File: src/rtl/req_merge_arbiter_pkg.sv
// Shared widths, source encodings and helpers for the two-channel request merge arbiter.
// The codebase-wide width and source-tag macros are defined here, ahead of the package.
`ifndef REQ_MERGE_DEFINES
`define REQ_MERGE_DEFINES
`define ADDRESS_WIDTH 32
`define ID_WIDTH 8
`define SRC_CH1 1'b0
`define SRC_CH2 1'b1
`endif

package req_merge_arbiter_pkg;

    localparam int unsigned ADDR_W_DEF     = `ADDRESS_WIDTH;
    localparam int unsigned ID_W_DEF       = `ID_WIDTH;
    localparam int unsigned FIFO_DEPTH_DEF = 4;
    localparam int unsigned DROP_W         = 8;
    localparam int unsigned DROP_SUM_W     = DROP_W + 1;

    localparam logic SRC_CH1 = `SRC_CH1;
    localparam logic SRC_CH2 = `SRC_CH2;

    // Add up to three drops per cycle, sticking at all-ones.
    function automatic logic [DROP_W-1:0] drop_sat_add(input logic [DROP_W-1:0] cnt,
                                                       input logic [1:0]        inc);
        logic [DROP_SUM_W-1:0] sum;
        sum = DROP_SUM_W'(cnt) + DROP_SUM_W'(inc);
        return sum[DROP_W] ? '1 : sum[DROP_W-1:0];
    endfunction

endpackage

File: src/rtl/req_kill_fifo.sv
// Small request FIFO whose entries carry a kill bit; a flush marks every stored
// entry (and a same-cycle push) whose id matches.
module req_kill_fifo
    import req_merge_arbiter_pkg::*;
#(
    parameter int unsigned ADDR_W = ADDR_W_DEF,
    parameter int unsigned ID_W   = ID_W_DEF,
    parameter int unsigned DEPTH  = FIFO_DEPTH_DEF
) (
    input  logic              clk,
    input  logic              reset,
    input  logic              push,
    input  logic [ADDR_W-1:0] push_address,
    input  logic [ID_W-1:0]   push_id,
    input  logic              pop,
    input  logic              flush,
    input  logic [ID_W-1:0]   flush_id,
    output logic              full,
    output logic [ADDR_W-1:0] head_address,
    output logic [ID_W-1:0]   head_id,
    output logic              head_live,
    output logic              head_killed
);

    localparam int unsigned PTR_W = $clog2(DEPTH);
    localparam int unsigned CNT_W = PTR_W + 1;

    logic [ADDR_W-1:0] addr_q [DEPTH];
    logic [ADDR_W-1:0] addr_d [DEPTH];
    logic [ID_W-1:0]   id_q   [DEPTH];
    logic [ID_W-1:0]   id_d   [DEPTH];
    logic [DEPTH-1:0]  kill_q, kill_d;
    logic [PTR_W-1:0]  wr_ptr_q, wr_ptr_d, rd_ptr_q, rd_ptr_d;
    logic [CNT_W-1:0]  count_q, count_d;
    logic              empty, push_ok, pop_ok;

    assign empty        = (count_q == '0);
    assign full         = (count_q == CNT_W'(DEPTH));
    assign push_ok      = push && !full;
    assign pop_ok       = pop && !empty;
    assign head_address = addr_q[rd_ptr_q];
    assign head_id      = id_q[rd_ptr_q];
    assign head_live    = !empty && !kill_q[rd_ptr_q];
    assign head_killed  = !empty && kill_q[rd_ptr_q];

    always_comb begin
        addr_d   = addr_q;
        id_d     = id_q;
        kill_d   = kill_q;
        wr_ptr_d = wr_ptr_q;
        rd_ptr_d = rd_ptr_q;
        count_d  = count_q;
        // Parallel id compare across all slots.
        for (int unsigned i = 0; i < DEPTH; i++) begin
            if (flush && (id_q[PTR_W'(i)] == flush_id)) begin
                kill_d[PTR_W'(i)] = 1'b1;
            end
        end
        if (push_ok) begin
            addr_d[wr_ptr_q] = push_address;
            id_d[wr_ptr_q]   = push_id;
            kill_d[wr_ptr_q] = flush && (push_id == flush_id);
            wr_ptr_d         = wr_ptr_q + PTR_W'(1);
        end
        if (pop_ok) begin
            rd_ptr_d = rd_ptr_q + PTR_W'(1);
        end
        case ({push_ok, pop_ok})
            2'b10:   count_d = count_q + CNT_W'(1);
            2'b01:   count_d = count_q - CNT_W'(1);
            default: count_d = count_q;
        endcase
    end

    always_ff @(posedge clk or posedge reset) begin
        if (reset) begin
            for (int unsigned i = 0; i < DEPTH; i++) begin
                addr_q[PTR_W'(i)] <= '0;
                id_q[PTR_W'(i)]   <= '0;
            end
            kill_q   <= '0;
            wr_ptr_q <= '0;
            rd_ptr_q <= '0;
            count_q  <= '0;
        end else begin
            addr_q   <= addr_d;
            id_q     <= id_d;
            kill_q   <= kill_d;
            wr_ptr_q <= wr_ptr_d;
            rd_ptr_q <= rd_ptr_d;
            count_q  <= count_d;
        end
    end

endmodule

File: src/rtl/req_merge_arbiter.sv
// Merges two producer request channels onto one registered downstream port with
// round-robin arbitration, id-based flush kills and serialised flush forwarding.
module req_merge_arbiter
    import req_merge_arbiter_pkg::*;
#(
    parameter int unsigned ADDR_W     = ADDR_W_DEF,
    parameter int unsigned ID_W       = ID_W_DEF,
    parameter int unsigned FIFO_DEPTH = FIFO_DEPTH_DEF
) (
    input  logic              clk,
    input  logic              reset,
    input  logic [ADDR_W-1:0] in_address_1,
    input  logic [ID_W-1:0]   in_id_1,
    input  logic              in_valid_1,
    output logic              out_stall_1,
    input  logic              flush_1,
    input  logic [ID_W-1:0]   flush_id_1,
    input  logic [ADDR_W-1:0] in_address_2,
    input  logic [ID_W-1:0]   in_id_2,
    input  logic              in_valid_2,
    output logic              out_stall_2,
    input  logic              flush_2,
    input  logic [ID_W-1:0]   flush_id_2,
    output logic [ADDR_W-1:0] out_address,
    output logic [ID_W-1:0]   out_id,
    output logic              out_valid,
    output logic              out_src,
    input  logic              in_stall,
    output logic              flush_out,
    output logic [ID_W-1:0]   flush_id_out,
    output logic [7:0]        drop_count
);

    logic [ADDR_W-1:0] head_address_1, head_address_2;
    logic [ID_W-1:0]   head_id_1, head_id_2;
    logic              head_live_1, head_live_2, head_killed_1, head_killed_2;
    logic              pop_1, pop_2;

    logic              grant_valid, grant_src, grant_flushed, take, stage_flush;
    logic [ADDR_W-1:0] grant_address;
    logic [ID_W-1:0]   grant_id;
    logic [1:0]        drop_inc;

    logic [ADDR_W-1:0] out_address_q, out_address_d;
    logic [ID_W-1:0]   out_id_q, out_id_d;
    logic              out_valid_q, out_valid_d, out_src_q, out_src_d;
    logic              last_grant_q, last_grant_d;
    logic              flush_out_q, flush_out_d;
    logic [ID_W-1:0]   flush_id_out_q, flush_id_out_d;
    logic              pend_valid_q, pend_valid_d;
    logic [ID_W-1:0]   pend_id_q, pend_id_d;
    logic [DROP_W-1:0] drop_count_q, drop_count_d;

    req_kill_fifo #(.ADDR_W(ADDR_W), .ID_W(ID_W), .DEPTH(FIFO_DEPTH)) u_fifo_1 (
        .clk(clk), .reset(reset),
        .push(in_valid_1), .push_address(in_address_1), .push_id(in_id_1),
        .pop(pop_1), .flush(flush_1), .flush_id(flush_id_1),
        .full(out_stall_1), .head_address(head_address_1), .head_id(head_id_1),
        .head_live(head_live_1), .head_killed(head_killed_1)
    );

    req_kill_fifo #(.ADDR_W(ADDR_W), .ID_W(ID_W), .DEPTH(FIFO_DEPTH)) u_fifo_2 (
        .clk(clk), .reset(reset),
        .push(in_valid_2), .push_address(in_address_2), .push_id(in_id_2),
        .pop(pop_2), .flush(flush_2), .flush_id(flush_id_2),
        .full(out_stall_2), .head_address(head_address_2), .head_id(head_id_2),
        .head_live(head_live_2), .head_killed(head_killed_2)
    );

    // Round-robin pick among live heads; a head matching this cycle's flush is still popped.
    always_comb begin
        grant_valid = head_live_1 || head_live_2;
        if (head_live_1 && head_live_2) begin
            grant_src = ~last_grant_q;
        end else begin
            grant_src = head_live_2 ? SRC_CH2 : SRC_CH1;
        end
        grant_address = (grant_src == SRC_CH2) ? head_address_2 : head_address_1;
        grant_id      = (grant_src == SRC_CH2) ? head_id_2 : head_id_1;
        grant_flushed = (grant_src == SRC_CH2) ? (flush_2 && (head_id_2 == flush_id_2))
                                               : (flush_1 && (head_id_1 == flush_id_1));
        stage_flush   = (out_src_q == SRC_CH2) ? (flush_2 && (out_id_q == flush_id_2))
                                               : (flush_1 && (out_id_q == flush_id_1));
        take  = grant_valid && !in_stall;
        pop_1 = head_killed_1 || (take && (grant_src == SRC_CH1));
        pop_2 = head_killed_2 || (take && (grant_src == SRC_CH2));
    end

    // Output stage, drop counter and flush forwarding.
    always_comb begin
        out_address_d  = out_address_q;
        out_id_d       = out_id_q;
        out_valid_d    = out_valid_q;
        out_src_d      = out_src_q;
        last_grant_d   = last_grant_q;
        flush_out_d    = 1'b0;
        flush_id_out_d = flush_id_out_q;
        pend_valid_d   = pend_valid_q;
        pend_id_d      = pend_id_q;
        drop_inc       = 2'(head_killed_1) + 2'(head_killed_2);

        if (!in_stall) begin
            if (take) begin
                last_grant_d = grant_src;
                if (grant_flushed) begin
                    out_valid_d = 1'b0;
                    drop_inc    = drop_inc + 2'(1);
                end else begin
                    out_address_d = grant_address;
                    out_id_d      = grant_id;
                    out_valid_d   = 1'b1;
                    out_src_d     = grant_src;
                end
            end else begin
                out_valid_d = 1'b0;
            end
        end else if (out_valid_q && stage_flush) begin
            out_valid_d = 1'b0;
            drop_inc    = drop_inc + 2'(1);
        end
        drop_count_d = drop_sat_add(drop_count_q, drop_inc);

        // A pending channel-2 flush goes first; anything arriving alongside it is lost.
        if (pend_valid_q) begin
            flush_out_d    = 1'b1;
            flush_id_out_d = pend_id_q;
            pend_valid_d   = 1'b0;
        end else if (flush_1) begin
            flush_out_d    = 1'b1;
            flush_id_out_d = flush_id_1;
            if (flush_2) begin
                pend_valid_d = 1'b1;
                pend_id_d    = flush_id_2;
            end
        end else if (flush_2) begin
            flush_out_d    = 1'b1;
            flush_id_out_d = flush_id_2;
        end
    end

    always_ff @(posedge clk or posedge reset) begin
        if (reset) begin
            out_address_q  <= '0;
            out_id_q       <= '0;
            out_valid_q    <= 1'b0;
            out_src_q      <= 1'b0;
            last_grant_q   <= SRC_CH2;
            flush_out_q    <= 1'b0;
            flush_id_out_q <= '0;
            pend_valid_q   <= 1'b0;
            pend_id_q      <= '0;
            drop_count_q   <= '0;
        end else begin
            out_address_q  <= out_address_d;
            out_id_q       <= out_id_d;
            out_valid_q    <= out_valid_d;
            out_src_q      <= out_src_d;
            last_grant_q   <= last_grant_d;
            flush_out_q    <= flush_out_d;
            flush_id_out_q <= flush_id_out_d;
            pend_valid_q   <= pend_valid_d;
            pend_id_q      <= pend_id_d;
            drop_count_q   <= drop_count_d;
        end
    end

    assign out_address  = out_address_q;
    assign out_id       = out_id_q;
    assign out_valid    = out_valid_q;
    assign out_src      = out_src_q;
    assign flush_out    = flush_out_q;
    assign flush_id_out = flush_id_out_q;
    assign drop_count   = drop_count_q;

endmodule

File: config.mk
export PLATFORM = ihp-sg13g2
export DESIGN_NAME = req_merge_arbiter
export DESIGN_NICKNAME = d
export VERILOG_FILES = /design/src/rtl/req_merge_arbiter_pkg.sv /design/src/rtl/req_kill_fifo.sv /design/src/rtl/req_merge_arbiter.sv
export SDC_FILE = /design/constraint.sdc
export NUM_CORES = 1
export LEC_CHECK = 0
export CORE_ASPECT_RATIO = 0.7
export CORE_UTILIZATION = 55
export CTS_CLUSTER_DIAMETER = 150
export DETAILED_ROUTE_END_ITERATION = 16
export DONT_BUFFER_PORTS = 1
export PLACE_DENSITY = 0.77
export SYNTH_ARGS = -nofsm -noshare
export SYNTH_HDL_FRONTEND = slang
export SYNTH_SLANG_ARGS = --single-unit
File: constraint.sdc
create_clock -name clk -period 7.3 [get_ports clk]
set_input_delay 0.73 -clock clk [delete_from_list [all_inputs] [get_ports clk]]
set_output_delay 0.73 -clock clk [all_outputs]
set_load 0.02 [all_outputs]
==> Word-level counts from Yosys, hierarchy flattened <==
Cells that the tools add are included.
{ "word_totals": {"inputBits": 103, "word_cells": 205, "out_inout_bits": 61, "ff_bits": 411} }
{ "classes": {"n_reduce_logical": 49, "addsub": 11, "bitwise": 9, "eq_ne": 21, "magnitude_cmp": 12, "muxes": 69} }
{ "ops": {"columns": ["cell", "count"], "rows": [
  ["$bwmux 128", 2],
  ["$mux 32", 7],
  ["$bmux 32 s2", 2],
  ["$demux 32 s2", 2],
  ["$eq 8x8->1", 14],
  ["$mux 8", 11],
  ["$bwmux 32", 2],
  ["$bmux 8 s2", 2],
  ["$demux 8 s2", 2],
  ["$logic_and 1x1->1", 31],
  ["$mux 1", 25],
  ["$ge 3x3->1 const B", 4],
  ["$lt 2x3->1 const B", 4],
  ["$not 2->3", 4],
  ["$pmux 3 s2", 2],
  ["$add 2x1->2 const B", 5],
  ["$add 8x2->9", 1],
  ["$bwmux 4", 2],
  ["$mux 2", 4],
  ["$mux 4", 2],
  ["$logic_not 1->1", 7],
  ["$add 3x1->3 const B", 2],
  ["$eq 3x3->1 const B", 2],
  ["$logic_not 3->1", 2],
  ["15 further kinds", 30]
]} }

==> Logic depth before layout (Yosys ltp) <==
Gate-level depths: netlist of the first run.
{ "logic_depth": {"word_depth": 12, "ltp_mapped": 12} }

==> Cells and area by module <==
From an unflattened synthesis of the first run, not the netlist that was laid out.
{ "hier_totals": {"hier_cells": 1412, "area_unflattened_um2": 37051.5} }
{ "by_module_without_submodules": {"columns": ["module", "cells_per_inst", "area_each_um2", "seq_area_each_um2", "n_inst"], "rows": [
  ["req_kill_fifo (u_fifo_1)", 521, 14939.6, 8377.1, 1],
  ["req_kill_fifo (u_fifo_2)", 521, 14937.8, 8377.1, 1],
  ["req_merge_arbiter", 370, 7174.1, 3380.2, 1]
]} }

==> Least setup slack after synthesis of the first run <==
OpenSTA, ideal clock, no wires.
{ "synth_path": {"path_kind": "input -> register", "from": "in flush_id_1[7]", "to": "reg drop_count_q[6], in the netlist drop_count[6]", "required_time_ns": 7.181, "slack_ns": 5.317, "path_stages": 9, "arrival_ns": 1.863, "setup_time_ns": 0.119, "path_cell_list": "buf_1 > xor2_1 > nor4_1 > and4_1 > a22oi_1 > buf_4 > a21oi_2 > nand3_1 > mux2_1"} }
{ "synth_via": {"elab_chain_len": 8, "elab_cells_between_ends": 13, "cone_classes": "1 x add/sub; 2 x eq/ne; 7 x mux; 3 x reduce/logical"} }
{ "synth_rtl": {"columns": ["element", "line", "text"], "rows": [
  ["start: declaration", "req_merge_arbiter.sv:17", "input logic [ID_W-1:0] flush_id_1,"],
  ["$eq 8x8->1 (on tied branches)", "req_merge_arbiter.sv:81, req_merge_arbiter.sv:83", null],
  ["$logic_and 1x1->1 (on tied branches)", "req_merge_arbiter.sv:81, req_merge_arbiter.sv:83", null],
  ["$mux 1 (on tied branches)", "req_merge_arbiter.sv:80, req_merge_arbiter.sv:82", null],
  ["$mux 2 or $logic_and 1x1->1 (tied branches)", "req_merge_arbiter.sv:105, req_merge_arbiter.sv:117", null],
  ["$mux 2 (on tied branches)", "req_merge_arbiter.sv:103, req_merge_arbiter.sv:117", null],
  ["$mux 2 *", "req_merge_arbiter.sv:102", "if (!in_stall) begin"],
  ["$add 8x2->9 *", "req_merge_arbiter_pkg.sv:26", "sum = DROP_SUM_W'(cnt) + DROP_SUM_W'(inc);"],
  ["$mux 8 *", "req_merge_arbiter_pkg.sv:27", "return sum[DROP_W] ? '1 : sum[DROP_W-1:0];"],
  ["net drop_count_d[6]", "req_merge_arbiter.sv:52", "logic [DROP_W-1:0] drop_count_q, drop_count_d;"],
  ["end signal: assignment", "req_merge_arbiter.sv:163", "drop_count_q <= drop_count_d;"],
  ["end: declaration", "req_merge_arbiter.sv:52", null]
]} }
The timed path passes the listed nets; every way through them passes the cells marked *.
A chain may end at the register's enable or synchronous reset.

==> Worst setup path after layout of the first run <==
{ "layout_path": {"from": "reg u_fifo_2.rd_ptr_q[1]", "to": "reg out_address_q[25], in the netlist out_address[25]"} }
{ "layout_via": {"elab_chain_len": 9, "elab_cells_between_ends": 22, "cone_classes": "1 x eq/ne; 12 x mux; 2 x bitwise; 7 x reduce/logical"} }
{ "layout_rtl": {"columns": ["element", "line", "text"], "rows": [
  ["start: declaration", "req_kill_fifo.sv:33", "logic [PTR_W-1:0] wr_ptr_q, wr_ptr_d, rd_ptr_q, rd_ptr_d;"],
  ["start signal: assignment", "req_kill_fifo.sv:90", "rd_ptr_q <= rd_ptr_d;"],
  ["$not 2->3 (implied by the code) or $bmux 1 s2 (tied branches)", "req_kill_fifo.sv:41, req_kill_fifo.sv:42, req_kill_fifo.sv:43", null],
  ["$bmux 8 s2 or $mux 1 (tied branches)", "req_kill_fifo.sv:42, req_kill_fifo.sv:43", null],
  ["$mux 8 (implied by the code) or $logic_not 1->1 (tied branches)", "req_kill_fifo.sv:42, req_kill_fifo.sv:43", null],
  ["$mux 8 (implied by the code) or $logic_and 1x1->1 (tied branches)", "req_kill_fifo.sv:42, req_kill_fifo.sv:43", null],
  ["$eq 8x8->1 (tied with other cells)", "req_merge_arbiter.sv:80", "grant_flushed = (grant_src == SRC_CH2) ? (flush_2 && (head_id_2 == flush_id_2))"],
  ["$logic_and 1x1->1 or $mux 1 (tied branches)", "req_merge_arbiter.sv:80, req_merge_arbiter.sv:73", null],
  ["$mux 1", "req_merge_arbiter.sv:80", null],
  ["$not 1->1 (no source line)", null, null],
  ["$reduce_and 3->1 (no source line)", null, null],
  ["end signal: assignment", "req_merge_arbiter.sv:154", "out_address_q <= out_address_d;"],
  ["end: declaration", "req_merge_arbiter.sv:44", "logic [ADDR_W-1:0] out_address_q, out_address_d;"]
]} }
Several ways; a longest one is shown, not always the timed one. The select of a mux whose other input is x is not followed.

==> results of run 1 <==
sequential cells by signal (all words and copies together) (netlist names):
| signal | flops |
|---|---|
| flush_out | 1 |
| out_src | 1 |
| u_fifo_2.kill_q | 4 |
| u_fifo_2.count_q | 3 |
| out_id | 8 |
| u_fifo_2.addr_q | 128 |
| out_address | 32 |
| u_fifo_1.addr_q | 128 |
| drop_count | 8 |
| flush_id_out | 8 |
| u_fifo_1.rd_ptr_q | 2 |
| last_grant_q | 1 |
| u_fifo_1.wr_ptr_q | 2 |
| u_fifo_2.rd_ptr_q | 2 |
| u_fifo_1.id_q | 32 |
| u_fifo_2.id_q | 32 |
| pend_id_q | 8 |
| u_fifo_2.wr_ptr_q | 2 |
| out_valid | 1 |
| u_fifo_1.kill_q | 4 |
| pend_valid_q | 1 |
| u_fifo_1.count_q | 3 |
layout make-up:
cell class	instances	area, um2
clock buffer	66	2990
fill	2895	25800
inverter	13	72.6
multi-input combinational	838	14500
sequential	411	20100
timing repair buffer	157	1140
worst max-delay path: cells and delay by family, from the launching register on:
family                 cells  cell delay [ns]
XOR/XNOR                   1             0.10
AND/OR/NAND/NOR            1             0.07
buffers and inverters      4             1.22
flip-flops                 1             0.34
multiplexers               2             0.54
AO/OA/AOI/OAI              1             0.55
worst max path at each step:
stage / start / endpoint / slack, ns / depth (start not counted)
6_report: u_fifo_2.rd_ptr_q[1]$_DFFE_PP0P_ / out_address[25]$_DFFE_PP0P_ / 4.35 / 9
5_1_grt: u_fifo_2.rd_ptr_q[1]$_DFFE_PP0P_ / out_address[25]$_DFFE_PP0P_ / 4.12 / 9
4_1_cts: u_fifo_2.rd_ptr_q[1]$_DFFE_PP0P_ / out_address[25]$_DFFE_PP0P_ / 4.35 / 9
3_5_place_dp: u_fifo_2.rd_ptr_q[1]$_DFFE_PP0P_ / out_address[25]$_DFFE_PP0P_ / 4.34 / 9
3_3_place_gp: u_fifo_2.rd_ptr_q[1]$_DFFE_PP0P_ / out_address[21]$_DFFE_PP0P_ / 4.44 / 9
2_1_floorplan: reset / drop_count[0]$_DFF_PP0_ / 2.88 / 1
per-stage QoR:
stage | utilization, % | instance area, um2
after detailed placement | 55.5 | 35800
after global routing | 60.1 | 38800
after global placement | 55.5 | 35800
final | 60.1 | 38800
after CTS | 60.1 | 38800
after floorplan | - | 36000
placed cells by master (no fill, tap or decap), types with 2 or more instances in the layout:
master and count:
sg13g2_mux4_1 82, sg13g2_inv_1 12, sg13g2_nor2_1 37, sg13g2_and4_1 4, sg13g2_or2_1 4, sg13g2_nor4_1 23
sg13g2_nand2_1 13, sg13g2_xor2_1 91, sg13g2_xnor2_1 38, sg13g2_nand4_1 8, sg13g2_a21oi_1 28, sg13g2_buf_16 66
sg13g2_a22oi_1 2, sg13g2_or3_1 4, sg13g2_a21o_1 2, sg13g2_and2_1 8, sg13g2_nand3_1 16, sg13g2_dfrbpq_1 411
sg13g2_o21ai_1 16, sg13g2_nand3b_1 2, sg13g2_nor3_1 19, sg13g2_a221oi_1 3, sg13g2_nand2b_1 14, sg13g2_nor2b_1 5
sg13g2_buf_1 157, sg13g2_nor3_2 2, sg13g2_mux2_1 412
per-layer routing:
metal / global-route usage, % / part of all wire (%) / routed length, um
Metal2: 21.9 / 48 / 31500
Metal3: 18.6 / 51 / 33800
Metal5: 0 / 0.017 / 11
Metal4: 0.0759 / 1.4 / 900
power breakdown:
part | switching, mW | internal (mW) | total [mW]
clock network | 0.671 | 1.31 | 1.98
registers | 0.605 | 4.60 | 5.21
logic | 1.13 | 1.82 | 2.95
cells by family (layout without fill, tap and decap cells):
logic type / after synthesis / after routing / share of synthesized area, %
mux: 494 / 494 / 29.5
flops: 411 / 411 / 56.0
simple gates: 163 / 163 / 4.21
buf+inv: 152 / 236 / 3.72
xor+xnor: 129 / 129 / 5.21
compound gates: 52 / 52 / 1.40
==> impl_metrics.sql, run 1 <==
INSERT INTO impl_metrics (metric_group, metric, value, unit) VALUES
('final_layout', 'layout.cells.non_filler', '1485', ''),
('sta', 'total_neg_setup_slack', '0', 'ns'),
('cts', 'clock_sinks', '411', ''),
('final_layout', 'drive_gt1_share', '4.92', '%'),
('min_path', 'hold_path.class', 'flop to flop', ''),
('sta', 'hold_viol_final', '0', ''),
('logic_synthesis', 'post_synth_instance_area', '36000', 'um2'),
('sta', 'skew_final', '0.00734', 'ns'),
('die', 'dieWidth', '341', 'um'),
('power', 'power', '10.1', 'mW'),
('drt', 'routed_wirelength', '66.3', 'mm'),
('sta', 'drv_fanout', '0', ''),
('final_layout', 'layout_nets', '1585', ''),
('placement', 'dp.cells', '1419', ''),
('logic_synthesis', 'synthesis.instances', '1401', ''),
('sta', 'rsz0062_at_grt', 'false', ''),
('critical_path', 'critical_path_class', 'flop to flop', ''),
('logic_synthesis', 'netlist.area_leader.share', '56.0', '%'),
('min_path', 'worstHoldPathCells', '2', ''),
('global_routing', 'first_global_vias', '12500', ''),
('drt', 'drt.antenna.violating_nets', '0', ''),
('drt', 'drc_errors', '0', ''),
('die', 'floorplan.initialDensity', '55.7', '%'),
('cts', 'cts-buffers-inserted', '61', ''),
('logic_synthesis', 'ys_seq_elements', '411', ''),
('critical_path', 'cpMostUsedCell', 'sg13g2_buf_1', ''),
('drt', 'dr.first_iter.drc_count', '530', ''),
('placement', 'dpl_worst_slack', '4.34', 'ns'),
('placement', 'io_buffers', '0', ''),
('global_routing', 'globalRouteTotalUtil', '10.1', '%'),
('logic_synthesis', 'synth_top_cells_by_count', '412 x sg13g2_mux2_1, 411 x sg13g2_dfrbpq_1, 95 x sg13g2_buf_1, 91 x sg13g2_xor2_1, 82 x sg13g2_mux4_1', ''),
('sta', 'finalWorstSetupSlack', '4.35', 'ns'),
('cts', 'htreeDepth', '3', ''),
('sta', 'holdWs', '0.295', 'ns'),
('cts', 'ctsLongestPathBuffers', '3', ''),
('drt', 'drt_pass1_iterations', '4', ''),
('critical_path', 'critical_path.max_fanout', '8', ''),
('min_path', 'hold_path.startpoint', 'last_grant_q$_DFFE_PP1P_', ''),
('sta', 'timing.final.crit_period', '2.95', 'ns'),
('sta', 'fmax', '339', 'MHz'),
('sta', 'final.period_utilization', '40.4', '%'),
('critical_path', 'critPathMaxStageDelay', '0.55', 'ns'),
('placement', 'routabilityCongestion', '0.476', ''),
('critical_path', 'cp-start-kind', 'flop', ''),
('global_routing', 'first_pass_grt_wire_length', '98.5', 'mm'),
('critical_path', 'critical_path_arrival', '3.11', 'ns'),
('logic_synthesis', 'synth-warning-count', '1', ''),
('die', 'num_rows', '56', ''),
('critical_path', 'worst_ep_required_time', '7.46', 'ns'),
('logic_synthesis', 'avgSynthCellArea', '25.7', 'um2'),
('global_routing', 'maximum_number_of_pins_on_one_net_before_global_route_repair', '21', ''),
('status', 'status', 'finished, final reports clean', ''),
('sta', 'maxSlewViolCount', '0', ''),
('drt', 'vias_per_cell', '7.57', ''),
('drt', 'route.vias.total', '11200', ''),
('final_layout', 'count_of_antenna_diodes_in_the_layout', '0', ''),
('critical_path', 'reg2reg_from', 'u_fifo_2.rd_ptr_q[1]$_DFFE_PP0P_', ''),
('cts', 'root_buffer', 'sg13g2_buf_16', ''),
('die', 'pin_count', '164', ''),
('die', 'well_tap_count', '0', ''),
('power', 'leakage_power_summed_over_all_cells', '1940', 'nW'),
('critical_path', 'reg2regPathDepth', '9', ''),
('flow_run', 'maxCapViolCount', '0', ''),
('cts', 'worst_path_clk_slew', '0.03', 'ns'),
('cts', 'cts_post_setup_buffers_inserted', '0', ''),
('drt', 'detail_route.wl_per_cell', '44.6', 'um'),
('die', 'die-area', '84800', 'um2'),
('min_path', 'min_to', 'last_grant_q$_DFFE_PP1P_', ''),
('logic_synthesis', 'synth-seq-area-share', '56.0', '%'),
('sta', 'finalSetupViolations', '0', ''),
('critical_path', 'register_to_register_setup_slack', '4.35', 'ns');
No activity file was read; power rests on OpenSTA's default activity.
==> inputs of run 2 (changes only) <==
--- a/config.mk
+++ b/config.mk
@@ -10,7 +10,7 @@
 export CTS_CLUSTER_DIAMETER = 150
 export DETAILED_ROUTE_END_ITERATION = 16
 export DONT_BUFFER_PORTS = 1
-export PLACE_DENSITY = 0.77
+export PLACE_DENSITY = 0.74
 export SYNTH_ARGS = -nofsm -noshare
 export SYNTH_HDL_FRONTEND = slang
 export SYNTH_SLANG_ARGS = --single-unit
==> constraint.sdc (replaced) <==
create_clock -name clk -period 2.9 [get_ports clk]
set_input_delay 0.29 -clock clk [delete_from_list [all_inputs] [get_ports clk]]
set_output_delay 0.29 -clock clk [all_outputs]
set_load 0.02 [all_outputs]
==> impl_metrics.sql, run 2 (synthesis results as in run 1) <==
INSERT INTO impl_metrics (metric_group, metric, value, unit) VALUES
('status', 'status', 'finished, final reports clean', ''),
('sta', 'drv_fanout', '0', ''),
('drt', 'drt_pass1_iterations', '4', ''),
('final_layout', 'layout.area.seq', '20100', 'um2'),
('power', 'pwr-share-comb', '29.1', '%'),
('final_layout', 'layout_nets', '1598', ''),
('sta', 'slew-limit-headroom', '68.9', '%'),
('power', 'irDropWorstVdd', '6.45', 'mV'),
('final_layout', 'multi_input_gate_area', '14500', 'um2'),
('cts', 'worstSkewPairLatency', '0.29', 'ns'),
('placement', 'routabilityCongestion', '0.494', ''),
('cts', 'clock_sinks', '411', ''),
('drt', 'drt.antenna.violating_nets', '0', ''),
('drt', 'detail_route.wl_per_cell', '45.1', 'um'),
('min_path', 'hold_path.class', 'input pin to flop', ''),
('drt', 'routed_wirelength', '67.6', 'mm'),
('drt', 'wl_metal3', '35.3', 'mm'),
('drt', 'dr.first_iter.drc_count', '432', ''),
('cts', 'cts_post_setup_buffers_inserted', '0', ''),
('drt', 'drc_errors', '0', ''),
('cts', 'ctsLongestPathBuffers', '3', ''),
('critical_path', 'critical_path_class', 'flop to flop', ''),
('power', 'power.internal', '19.5', 'mW'),
('flow_run', 'maxCapViolCount', '0', ''),
('sta', 'rsz0062_at_grt', 'false', ''),
('cts', 'cts-buffers-inserted', '61', ''),
('global_routing', 'maximum_number_of_pins_on_one_net_before_global_route_repair', '21', ''),
('final_layout', 'layout.cells.most_common', 'sg13g2_mux2_1', ''),
('power', 'sequentialPowerShare', '51.4', '%'),
('critical_path', 'cp-start-kind', 'flop', ''),
('sta', 'timing.final.crit_period', '2.65', 'ns'),
('global_routing', 'globalRouteTotalUtil', '10.3', '%'),
('die', 'pin_count', '164', ''),
('sta', 'total_neg_setup_slack', '0', 'ns'),
('power', 'switchingPower', '6.07', 'mW'),
('cts', 'tritoncts', 'built', ''),
('global_routing', 'first_pass_grt_wire_length', '100', 'mm'),
('power', 'p_per_area', '656', 'nW/um2'),
('placement', 'dp_hpwl', '51.2', 'mm'),
('critical_path', 'register_to_register_setup_slack', '0.25', 'ns'),
('drt', 'wirelength_metal2', '31.5', 'mm'),
('power', 'leakage_power_summed_over_all_cells', '1930', 'nW'),
('drt', 'vias_per_cell', '7.51', ''),
('cts', 'worst_path_clk_slew', '0.03', 'ns'),
('global_routing', 'first_global_vias', '12700', ''),
('final_layout', 'area_growth', '8.34', '%'),
('global_routing', 'antenna_found_initial', '0', ''),
('drt', 'detailroute.wirelength.metal4', '716', 'um'),
('die', 'fp.coreArea', '64600', 'um2'),
('die', 'dieWidth', '341', 'um'),
('power', 'power', '25.6', 'mW'),
('global_routing', 'grt-ovfl-total', '0', ''),
('sta', 'fmax', '377', 'MHz'),
('critical_path', 'critical_path.max_fanout', '8', ''),
('drt', 'route.vias.total', '11200', ''),
('sta', 'finalSetupViolations', '0', ''),
('critical_path', 'critical_path_arrival', '2.82', 'ns'),
('placement', 'io_buffers', '0', ''),
('final_layout', 'most-common-layout-cells', '412 x sg13g2_mux2_1, 411 x sg13g2_dfrbpq_1, 153 x sg13g2_buf_1', ''),
('cts', 'htreeDepth', '3', ''),
('critical_path', 'worstSetupEndpointType', 'flop', ''),
('power', 'sw_frac_of_total', '23.7', '%'),
('power', 'clkPwrFrac', '19.5', '%'),
('cts', 'count_of_hold_fix_buffers_inserted_at_cts', '0', ''),
('die', 'num_rows', '56', ''),
('critical_path', 'worst_ep_required_time', '3.06', 'ns'),
('die', 'well_tap_count', '0', ''),
('sta', 'maxSlewViolCount', '0', ''),
('cts', 'post_cts_resize_count', '0', ''),
('die', 'die-area', '84800', 'um2'),
('cts', 'root_buffer', 'sg13g2_buf_16', ''),
('sta', 'tightestPinTransition', '0.780', 'ns'),
('sta', 'skew_final', '0.00878', 'ns'),
('final_layout', 'fillCellCount', '2930', ''),
('sta', 'hold_viol_final', '0', ''),
('final_layout', 'count_of_antenna_diodes_in_the_layout', '0', ''),
('die', 'floorplan.die.height', '249', 'um'),
('final_layout', 'largest_registers', 'u_fifo_1.addr_q: 128 flops, u_fifo_2.addr_q: 128 flops', ''),
('final_layout', 'drive_gt1_share', '6.01', '%'),
('sta', 'final.period_utilization', '91.5', '%'),
('die', 'floorplan.initialDensity', '55.7', '%');
[run 2: cell type report]
type / instances / share of cell area (%)
sequential: 411 / 51.7
multi-input combinational: 838 / 37.2
clock buffer: 66 / 7.68
timing repair buffer: 170 / 3.26
inverter: 13 / 0.196
[run 2: per-layer routing]
layer,GRT usage (%),vias to the layer above,part of all wire (%)
Metal2,21.5,5487,47
Metal3,19.5,127,52
Metal1,-,5626,-
Metal4,0.152,4,1.1
Metal5,0,-,0.021
[run 2: per-stage QoR]
stage / hold WS, ns / cells / cell area, um2 / worst slack, ns / util (%)
CTS: 0.0846 / 1498 / 39000 / 0.250 / 60.3
global route: 0.0828 / 1498 / 39000 / 0.0401 / 60.3
global placement: 0.296 / 1432 / 36000 / 0.306 / 55.7
finish: 0.135 / 1498 / 39000 / 0.246 / 60.3
detailed placement: 0.299 / 1432 / 36000 / 0.270 / 55.7
floorplan: 0.273 / 1401 / 36000 / 0.629 / -
[run 2: worst max-delay path, cell delays in order (launching register included)]
cell	delay (ns)
sg13g2_dfrbpq_1	0.38
sg13g2_buf_2	0.26
sg13g2_mux4_1	0.29
sg13g2_xnor2_1	0.10
sg13g2_nand4_1	0.07
sg13g2_nor3_2	0.06
sg13g2_a221oi_1	0.63
sg13g2_buf_2	0.31
sg13g2_buf_1	0.23
sg13g2_mux2_1	0.21
[run 2: final timing paths]
path	cells after the start	end	startpoint
max	9	out_address[14]$_DFFE_PP0P_	u_fifo_2.rd_ptr_q[0]$_DFFE_PP0P_
min	1	u_fifo_1.addr_q[43]$_DFFE_PP0P_	in_address_1[11]
max reg2reg	9	out_address[14]$_DFFE_PP0P_	u_fifo_2.rd_ptr_q[0]$_DFFE_PP0P_
min reg2reg	2	last_grant_q$_DFFE_PP1P_	last_grant_q$_DFFE_PP1P_
max in group asynchronous	5	u_fifo_1.addr_q[83]$_DFFE_PP0P_	reset
min in group asynchronous	2	pend_id_q[4]$_DFFE_PP0P_	reset
[run 2: power groups by stage]
stage               clock network (mW)  logic [mW]  registers (mW)
global placement                     0        7.27            13.2
detailed placement                   0        7.40            13.2
floorplan                            0        6.43            12.6
finish                            4.99        7.45            13.1
global route                      5.19        7.98            13.4
CTS                               5.00        7.46            13.1
==> inputs of run 3 (changes only) <==
--- a/config.mk
+++ b/config.mk
@@ -10,7 +10,8 @@
 export CTS_CLUSTER_DIAMETER = 150
 export DETAILED_ROUTE_END_ITERATION = 16
 export DONT_BUFFER_PORTS = 1
-export PLACE_DENSITY = 0.74
+export GPL_ROUTABILITY_DRIVEN = 1
+export PLACE_DENSITY = 0.77
 export SYNTH_ARGS = -nofsm -noshare
 export SYNTH_HDL_FRONTEND = slang
 export SYNTH_SLANG_ARGS = --single-unit
==> constraint.sdc (replaced) <==
create_clock -name clk -period 2.2 [get_ports clk]
set_input_delay 0.22 -clock clk [delete_from_list [all_inputs] [get_ports clk]]
set_output_delay 0.22 -clock clk [all_outputs]
set_load 0.02 [all_outputs]
==> impl_metrics.sql, run 3 (synthesis results as in run 1) <==
INSERT INTO impl_metrics (metric_group, metric, value, unit) VALUES
('critical_path', 'critical_path_class', 'flop to flop', ''),
('sta', 'tightestPinTransition', '0.605', 'ns'),
('critical_path', 'worst_ep_required_time', '2.35', 'ns'),
('global_routing', 'gr-usage-metal4', '0.0759', '%'),
('die', 'num_rows', '56', ''),
('sta', 'finalSetupViolations', '0', ''),
('placement', 'io_buffers', '0', ''),
('min_path', 'hold_path.class', 'input pin to flop', ''),
('cts', 'post_cts_resize_count', '0', ''),
('cts', 'clock_sinks', '411', ''),
('global_routing', 'grt-ovfl-total', '0', ''),
('global_routing', 'maximum_number_of_pins_on_one_net_before_global_route_repair', '21', ''),
('final_layout', 'layout_nets', '1609', ''),
('global_routing', 'global_route.peak_usage_layer', 'Metal2', ''),
('critical_path', 'reg2regPathDepth', '11', ''),
('sta', 'timing.final.crit_period', '2.06', 'ns'),
('global_routing', 'antenna_found_initial', '0', ''),
('final_layout', 'fillCellCount', '2894', ''),
('sta', 'slew-limit-headroom', '75.9', '%'),
('die', 'die-area', '84800', 'um2'),
('die', 'dieWidth', '341', 'um'),
('sta', 'maxSlewViolCount', '0', ''),
('sta', 'hold_viol_final', '0', ''),
('drt', 'route.vias.total', '11300', ''),
('min_path', 'hold_path.startpoint', 'in_id_2[4]', ''),
('critical_path', 'worstSetupEndpointType', 'flop', ''),
('cts', 'tritoncts', 'built', ''),
('drt', 'drt_pass1_iterations', '4', ''),
('critical_path', 'critical_path.max_fanout', '8', ''),
('drt', 'wl_metal3', '33.2', 'mm'),
('drt', 'wirelength_metal2', '32.3', 'mm'),
('critical_path', 'register_to_register_setup_slack', '0.14', 'ns'),
('global_routing', 'globalRouteTotalUtil', '10.2', '%'),
('final_layout', 'area_growth', '8.81', '%'),
('status', 'status', 'finished, final reports clean', ''),
('sta', 'skew_final', '0.00684', 'ns'),
('final_layout', 'drive_gt1_share', '6.49', '%'),
('cts', 'root_buffer', 'sg13g2_buf_16', ''),
('power', 'power', '33.7', 'mW'),
('critical_path', 'reg2reg_from', 'u_fifo_1.rd_ptr_q[0]$_DFFE_PP0P_', ''),
('cts', 'worst_path_clk_slew', '0.03', 'ns'),
('cts', 'cts-buffers-inserted', '61', ''),
('drt', 'routed_wirelength', '66.4', 'mm'),
('die', 'pin_count', '164', ''),
('min_path', 'min_to', 'u_fifo_2.id_q[28]$_DFFE_PP0P_', ''),
('die', 'fp.coreArea', '64600', 'um2'),
('power', 'leakage_power_summed_over_all_cells', '1920', 'nW'),
('min_path', 'worstHoldPathCells', '1', ''),
('sta', 'drv_fanout', '0', ''),
('final_layout', 'most-common-layout-cells', '412 x sg13g2_mux2_1, 411 x sg13g2_dfrbpq_1, 156 x sg13g2_buf_1', ''),
('final_layout', 'post-route-cell-area', '39100', 'um2'),
('critical_path', 'critical_path_arrival', '2.22', 'ns'),
('drt', 'drc_errors', '0', ''),
('cts', 'ctsLongestPathBuffers', '3', ''),
('die', 'well_tap_count', '0', ''),
('cts', 'htreeDepth', '3', ''),
('placement', 'placed_cell_area', '36100', 'um2'),
('final_layout', 'layout.cells.most_common', 'sg13g2_mux2_1', ''),
('sta', 'rsz0062_at_grt', 'false', ''),
('global_routing', 'first_pass_grt_wire_length', '99.8', 'mm'),
('drt', 'vias_per_cell', '7.47', ''),
('drt', 'detailroute.wirelength.metal4', '869', 'um'),
('power', 'p_per_area', '861', 'nW/um2'),
('power', 'irDropWorstVdd', '6.81', 'mV'),
('sta', 'final.period_utilization', '93.9', '%'),
('critical_path', 'cp-start-kind', 'flop', ''),
('global_routing', 'global_route.usage.metal2', '22.7', '%'),
('sta', 'fmax', '484', 'MHz'),
('flow_run', 'maxCapViolCount', '0', ''),
('drt', 'drt.antenna.violating_nets', '0', ''),
('sta', 'total_neg_setup_slack', '0', 'ns'),
('final_layout', 'largest_registers', 'u_fifo_1.addr_q: 128 flops, u_fifo_2.addr_q: 128 flops', ''),
('placement', 'dp_hpwl', '50.5', 'mm'),
('placement', 'routabilityCongestion', '0.478', ''),
('final_layout', 'count_of_antenna_diodes_in_the_layout', '0', ''),
('global_routing', 'metal3_usage', '18.3', '%'),
('cts', 'worstSkewPairLatency', '0.28', 'ns'),
('critical_path', 'reg2reg_to', 'out_id[6]$_DFFE_PP0P_', ''),
('die', 'floorplan.die.height', '249', 'um'),
('global_routing', 'first_global_vias', '12500', ''),
('drt', 'dr.first_iter.drc_count', '512', ''),
('die', 'floorplan.initialDensity', '55.7', '%'),
('drt', 'detail_route.wl_per_cell', '44.0', 'um');
## run 3: cell count changes in the layout (fill, tap and decap cells not counted), sizes merged
cell,delta
buf,+11
## run 3: worst max-delay path by stage
stage	startpoint	end	slack, ns	cells past startpoint
global route	u_fifo_1.rd_ptr_q[0]$_DFFE_PP0P_	out_address[20]$_DFFE_PP0P_	0.01	11
global placement	u_fifo_2.rd_ptr_q[1]$_DFFE_PP0P_	out_address[21]$_DFFE_PP0P_	0.05	9
finish	u_fifo_1.rd_ptr_q[0]$_DFFE_PP0P_	out_id[6]$_DFFE_PP0P_	0.14	11
detailed placement	u_fifo_1.rd_ptr_q[0]$_DFFE_PP0P_	out_address[20]$_DFFE_PP0P_	0.03	10
CTS	u_fifo_1.rd_ptr_q[0]$_DFFE_PP0P_	out_address[20]$_DFFE_PP0P_	0.0003	9
floorplan	u_fifo_2.rd_ptr_q[0]$_DFFE_PP0P_	out_id[2]$_DFFE_PP0P_	0.55	11
## run 3: metrics by stage
stage | utilization [%] | std cells | hold WS, ns | worst slack [ns]
4_1_cts | 60.5 | 1507 | 0.0214 | 0.000336
3_3_place_gp | 55.9 | 1441 | 0.288 | 0.0453
5_1_grt | 60.6 | 1509 | 0.00699 | 0.0124
3_5_place_dp | 55.9 | 1441 | 0.290 | 0.0288
6_report | 60.6 | 1509 | 0.0660 | 0.135
2_1_floorplan | - | 1401 | 0.273 | 0.547
## run 3: routing by layer
metal   share of wire [%]  vias up
Metal4                1.3        8
Metal2                 49     5499
Metal1                  -     5655
Metal3                 50      113
Metal5              0.054        -
## run 3: repair_timing
action / 4_1_cts / 5_1_grt
pin swaps: 1 / 1
setup buffers: 0 / 2
setup endpoints to repair: 2 / 32
hold buffers: 0 / 0
## run 3: layout make-up
cell class	count	area [um2]	area share (%)
Inverter	13	83.5	0.213
Clock buffer	66	2990	7.65
Sequential cell	411	20100	51.5
Timing Repair Buffer	181	1430	3.65
Multi-Input combinational cell	838	14500	37.0
## run 3: worst max-delay path: stages (launching register included)
cell             delay (ns)
sg13g2_dfrbpq_1        0.26
sg13g2_buf_8           0.14
sg13g2_buf_1           0.17
sg13g2_mux4_1          0.33
sg13g2_xnor2_1         0.12
sg13g2_nand3_1         0.07
sg13g2_inv_1           0.04
sg13g2_a221oi_1        0.15
sg13g2_buf_1           0.11
sg13g2_buf_2           0.16
sg13g2_buf_2           0.18
sg13g2_mux2_1          0.20
## run 3: power by group
part           switching [mW]  internal (mW)
clock                    2.21           4.36
combinational            3.74           6.13
sequential               1.99           15.3
total                    7.94           25.8
